$ cat config.mk
export PLATFORM = ihp-sg13g2
export DESIGN_NAME = conv_scheduler
export DESIGN_NICKNAME = d
export VERILOG_FILES = /design/src/rtl/conv_scheduler.sv
export SDC_FILE = /design/constraint.sdc
export NUM_CORES = 1
export LEC_CHECK = 0
export CAP_MARGIN = 30
export CORE_UTILIZATION = 50
export CTS_BUF_LIST = sg13g2_buf_4 sg13g2_buf_8
export CTS_CLUSTER_DIAMETER = 40
export DETAILED_ROUTE_END_ITERATION = 16
export DONT_BUFFER_PORTS = 1
export PLACE_DENSITY_LB_ADDON = 0.15
export SLEW_MARGIN = 30
export SYNTH_ARGS = -nofsm -noshare
export SYNTH_HDL_FRONTEND = slang
export SYNTH_SLANG_ARGS = --single-unit
$ cat constraint.sdc
create_clock -name clk -period 1.6 [get_ports clk]
set_input_delay 0.16 -clock clk [delete_from_list [all_inputs] [get_ports clk]]
set_output_delay 0.16 -clock clk [all_outputs]
set_load 0.01 [all_outputs]
$ cat src/rtl/conv_scheduler.sv
`default_nettype none
// =============================================================================
// conv_scheduler : address/strobe sequencer for a sliding-window convolution
// Rev 1.0
// =============================================================================
module conv_scheduler #(
  parameter int N      = 4,
  parameter int FW     = 4,
  parameter int IW     = 16,
  parameter int STRIDE = 1,
  localparam int P     = (IW - FW) / STRIDE + 1,
  localparam int IN_W  = (IW > 1) ? $clog2(IW) : 1,
  localparam int FA_W  = (FW > 1) ? $clog2(FW) : 1,
  localparam int FS_W  = (N > 1) ? $clog2(N) : 1,
  localparam int OA_W  = (N * P > 1) ? $clog2(N * P) : 1,
  localparam int PC_W  = (P > 1) ? $clog2(P) : 1
) (
  input  logic            clk,
  input  logic            rst,
  input  logic            start,
  input  logic            out_ready,
  output logic [IN_W-1:0] in_addr,
  output logic [FA_W-1:0] filt_addr,
  output logic [FS_W-1:0] filt_sel,
  output logic            mac_clr,
  output logic            mac_en,
  output logic            psum_wr,
  output logic [OA_W-1:0] out_addr,
  output logic            busy,
  output logic            done
);

  typedef enum logic [2:0] {
    S_IDLE  = 3'd0,
    S_CLR   = 3'd1,
    S_MAC   = 3'd2,
    S_WRITE = 3'd3,
    S_DONE  = 3'd4
  } state_t;

  state_t          state_q, state_d;
  logic [FS_W-1:0] f_q, f_d;
  logic [PC_W-1:0] p_q, p_d;
  logic [FA_W-1:0] k_q, k_d;
  logic [IN_W-1:0] base_q, base_d;   // running p*STRIDE
  logic [OA_W-1:0] oidx_q, oidx_d;   // running f*P+p

  logic            mac_clr_q, mac_clr_d;
  logic            mac_en_q, mac_en_d;
  logic            wr_q, wr_d;
  logic            busy_q, busy_d;
  logic            done_q, done_d;
  logic [IN_W-1:0] in_addr_q, in_addr_d;
  logic [FA_W-1:0] filt_addr_q, filt_addr_d;
  logic [FS_W-1:0] filt_sel_q, filt_sel_d;
  logic [OA_W-1:0] out_addr_q, out_addr_d;

  always_comb begin
    state_d = state_q;
    f_d     = f_q;
    p_d     = p_q;
    k_d     = k_q;
    base_d  = base_q;
    oidx_d  = oidx_q;
    case (state_q)
      S_IDLE: begin
        if (start) begin
          state_d = S_CLR;
          f_d     = '0;
          p_d     = '0;
          k_d     = '0;
          base_d  = '0;
          oidx_d  = '0;
        end
      end
      S_CLR: begin
        k_d     = '0;
        state_d = S_MAC;
      end
      S_MAC: begin
        if (k_q == FA_W'(FW - 1)) state_d = S_WRITE;
        else                      k_d     = k_q + FA_W'(1);
      end
      S_WRITE: begin
        if (out_ready) begin
          if (p_q != PC_W'(P - 1)) begin
            p_d     = p_q + PC_W'(1);
            base_d  = base_q + IN_W'(STRIDE);
            oidx_d  = oidx_q + OA_W'(1);
            state_d = S_CLR;
          end else if (f_q != FS_W'(N - 1)) begin
            p_d     = '0;
            base_d  = '0;
            f_d     = f_q + FS_W'(1);
            oidx_d  = oidx_q + OA_W'(1);
            state_d = S_CLR;
          end else begin
            state_d = S_DONE;
          end
        end
      end
      S_DONE:  state_d = S_IDLE;
      default: state_d = S_IDLE;
    endcase

    // Outputs are decoded from the next state so that every strobe leaves a flop.
    mac_clr_d   = (state_d == S_CLR);
    mac_en_d    = (state_d == S_MAC);
    wr_d        = (state_d == S_WRITE);
    done_d      = (state_d == S_DONE);
    busy_d      = mac_clr_d | mac_en_d | wr_d;
    in_addr_d   = mac_en_d ? (base_d + IN_W'(k_d)) : '0;
    filt_addr_d = mac_en_d ? k_d : '0;
    filt_sel_d  = busy_d ? f_d : '0;
    out_addr_d  = wr_d ? oidx_d : '0;
  end

  always_ff @(posedge clk or posedge rst) begin
    if (rst) begin
      state_q     <= S_IDLE;
      f_q         <= '0;
      p_q         <= '0;
      k_q         <= '0;
      base_q      <= '0;
      oidx_q      <= '0;
      mac_clr_q   <= 1'b0;
      mac_en_q    <= 1'b0;
      wr_q        <= 1'b0;
      busy_q      <= 1'b0;
      done_q      <= 1'b0;
      in_addr_q   <= '0;
      filt_addr_q <= '0;
      filt_sel_q  <= '0;
      out_addr_q  <= '0;
    end else begin
      state_q     <= state_d;
      f_q         <= f_d;
      p_q         <= p_d;
      k_q         <= k_d;
      base_q      <= base_d;
      oidx_q      <= oidx_d;
      mac_clr_q   <= mac_clr_d;
      mac_en_q    <= mac_en_d;
      wr_q        <= wr_d;
      busy_q      <= busy_d;
      done_q      <= done_d;
      in_addr_q   <= in_addr_d;
      filt_addr_q <= filt_addr_d;
      filt_sel_q  <= filt_sel_d;
      out_addr_q  <= out_addr_d;
    end
  end

  // The write strobe qualifies the registered WRITE flag with the live handshake.
  assign psum_wr   = wr_q & out_ready;
  assign mac_clr   = mac_clr_q;
  assign mac_en    = mac_en_q;
  assign busy      = busy_q;
  assign done      = done_q;
  assign in_addr   = in_addr_q;
  assign filt_addr = filt_addr_q;
  assign filt_sel  = filt_sel_q;
  assign out_addr  = out_addr_q;

endmodule
`default_nettype wire

==> run_results.csv <==
group,metric,value,unit
detailed_routing,via_per_inst,6.371,
detailed_routing,wl_metal4,101,um
worst_setup_path,crit_path_max_fanout,4,
worst_setup_path,cp_cell_sequence,"nor2b_1 -> nand4_1 -> a221oi_1 -> nor3_1 -> o21ai_1 -> and3_1 -> nor3_2",
sta,finalWorstSetupSlack,0.1479,ns
cells_and_area,nNetsFinal,210,
detailed_routing,ant_nets,0,
sta,slew_headroom,90.36,%
yosys,synthesis.area,0.003349,sq mm
min_path,hold_path_class,"input port to flop",
worst_setup_path,critPathLaunch,"p_q[3]",
grt,grt_usage,5.271,%
sta,finalHoldViolCount,0,
cts,cts-resized-gates,0,
worst_setup_path,cp-end-kind,"flop",
cts,cts.clk_slew.worst_paths,0.04,ns
worst_setup_path,critPathMaxStageDelay,0.28,ns
detailed_routing,drt_iter0_drc,90,
place,hpwl,3670,um
min_path,hold_path_end,"state_q[2]",
grt,grt_pass1_vias,1269,
sta,setup_viol,0,
yosys,synth-seq-cells,39,
sta,drv_fanout,0,
cts,clk_latency,0.22,ns
worst_setup_path,path_buf_inv,0,
cts,cts_sinks,39,
place,dp.cells,193,
yosys,synth_cell_type_count,32,
die,initial_core_util,52.01,%
worst_setup_path,critPathKind,"flop to flop",
cts,clockRootBuffer,"buf_4",
yosys,synthCells,184,
detailed_routing,drt_pre_antenna_iters,4,
worst_setup_path,cp.required,1.71,ns
die,fp-row-count,21,
cells_and_area,diodes,0,
yosys,syn_area_per_cell,18.20,sq um
min_path,holdPathStages,2,
cells_and_area,area_delta_synth_final,3.630,%
cells_and_area,final_area,0.003471,sq mm
detailed_routing,wirelength,4797,um
yosys,synth_ff_type,"dfrbpq_1",
grt,grt_max_degree,9,
die,die_x,116.8,um
place,placed_cell_area,0.003319,sq mm
cts,numCtsBuffers,9,
cells_and_area,drive_above_1_share,9.268,%
place,place_ws,0.1214,ns
status,outcome,"completed",
yosys,seq_area_frac_synth,57.04,%
worst_setup_path,reg2reg_to,"in_addr[3]",
detailed_routing,vias,1306,
detailed_routing,post_drt_wl_per_cell,23.40,um
worst_setup_path,critical_path_arrival,1.56,ns
sta,tightest_slew,0.2416,ns
sta,clock.fmax,0.6887,GHz
worst_setup_path,r2r_cells,7,
die,die_h,116.8,um
sta,rsz0062_at_grt,"no",
worst_setup_path,reg2reg_slack,0.15,ns
min_path,min_from,"out_ready",
worst_setup_path,r2r-start,"p_q[3]",
grt,grt_first_pass_wirelength,7675,um
cells_and_area,final_cells,205,
cells_and_area,nFillCells,361,
sta,period_minus_slack,1.452,ns
worst_setup_path,slowest_stage,"a221oi_1",
power_and_ir_drop,ir_drop,0.006398,V
run,drv_cap,0,
detailed_routing,wl_metal2,2453,um
grt,antenna_found_initial,0,
cts,clockBufferDepth,2,
yosys,syn-num-nets,188,
cts,tritoncts,"built",
worst_setup_path,crit_family,"simple AND/OR/NAND/NOR gates",
sta,finalMaxSlewViolations,0,
grt,gr-total-overflow,0,
die,core_area,0.006439,sq mm
detailed_routing,metal3WireLength,2218,um
die,io_pins,23,
power_and_ir_drop,power_density,892.3,mW/mm^2
die,die_area,0.01365,sq mm
cts,h-tree-depth,3,
yosys,yosys_warnings,1,
die,taps,0,
worst_setup_path,crit_cells,7,
sta,fin_crit_sh,90.75,%
detailed_routing,highest-signal-layer,"Metal5",
place,port_buffers,0,
sta,fin_worst_skew,0.004094,ns
power_and_ir_drop,p_leak,0.1991,uW
place,gp_congestion,0.4750,
sta,finalSetupTns,0,ns
detailed_routing,drc,0,
worst_setup_path,cp-start-kind,"flop",
cell usage in the layout (no fill, tap or decap), drive strengths merged:
cell type	count
xnor2	3
mux2	1
nor4	1
nand2b	5
a21o	4
a221oi	3
a22oi	2
o21ai	22
buf	24
and2	9
dfrbpq	39
and3	1
nor2	17
nor2b	5
and4	1
nand3	10
nor3	9
or4	1
xor2	4
a21oi	5
or2	3
inv	17
nand2	13
nand4	3
nand3b	3
cells in the mapped netlist (2+ instances only):
cell type  number  area, sq um
inv_1          15        81.65
a22oi_1         2        21.70
dfrbpq_1       39         1911
nor3_1          8        72.58
xnor2_1         3        43.55
xor2_1          4        58.06
or2_2           2        21.77
o21ai_1        22        199.6
nand3b_1        3        38.10
and2_1          9        81.65
nor2b_1         5        45.36
buf_16          2        90.72
nand2b_1        4        36.29
nand2_1        13        94.35
a221oi_1        3        43.55
nand4_1         3        32.66
nor2_2          2        21.77
a21o_1          4        50.80
nor2_1         15        108.9
nand3_1        10        90.72
a21oi_1         5        45.36
power breakdown:
group / switching [uW] / internal [uW]
clock: 199 / 207
combinational: 465 / 328
sequential: 156 / 1740
worst register-to-register path, delay by kind of cell, from the launching register on:
family	cells	stage delay, ns
and+or+nand+nor	5	0.66
DFF	1	0.21
AOI/OAI and AO/OA	2	0.46
metal layers:
layer / global-route usage (%) / vias up
Metal5: 0 / -
Metal4: 0 / 4
Metal3: 8.575 / 27
Metal2: 13.08 / 576
Metal1: - / 699
flip-flops by register name, indices dropped and copies added (netlist names), 2 cells and up:
signal / flops
in_addr: 4
out_addr: 6
k_q: 2
p_q: 4
filt_addr: 2
oidx_q: 6
f_q: 2
base_q: 4
filt_sel: 2
state_q: 3
layout make-up:
type	count	area, sq um	area share [%]
clock buffers	9	130.6	3.764
clock inverters	1	5.443	0.1568
inverters	16	92.53	2.666
multi-input cells	125	1217	35.08
flip-flops and latches	39	1911	55.04
repair buffers	15	114.3	3.293
cells by family after synthesis:
logic type | Yosys count | synth area share (%)
buffers and inverters | 20 | 6.609
xor gates and xnor gates | 7 | 3.034
AOI/OAI and AO/OA | 36 | 10.78
and+or+nand+nor | 81 | 21.99
DFF | 39 | 57.04
muxes | 1 | 0.5417
worst max path at each step:
stage	slack [ns]	end
2_1_floorplan	0.25	in_addr[3]
3_3_place_gp	0.18	in_addr[3]
3_5_place_dp	0.12	in_addr[3]
4_1_cts	0.11	in_addr[3]
5_1_grt	0.01	in_addr[3]
6_report	0.15	in_addr[3]
metrics by stage:
stage	hold WS, ns	total power, uW	utilization [%]
floorplan	0.2726	2599	-
global placement	0.2899	2669	51.54
detailed placement	0.2968	2698	51.54
CTS	0.05834	3115	53.65
global route	0.06328	3286	53.90
finish	0.06938	3097	53.90
what timing repair did:
action                                  CTS  global route
endpoints found under the setup margin    0             2
hold buffers                              0             0
setup buffers                             0             2
(Power assumes the default switching activity.)
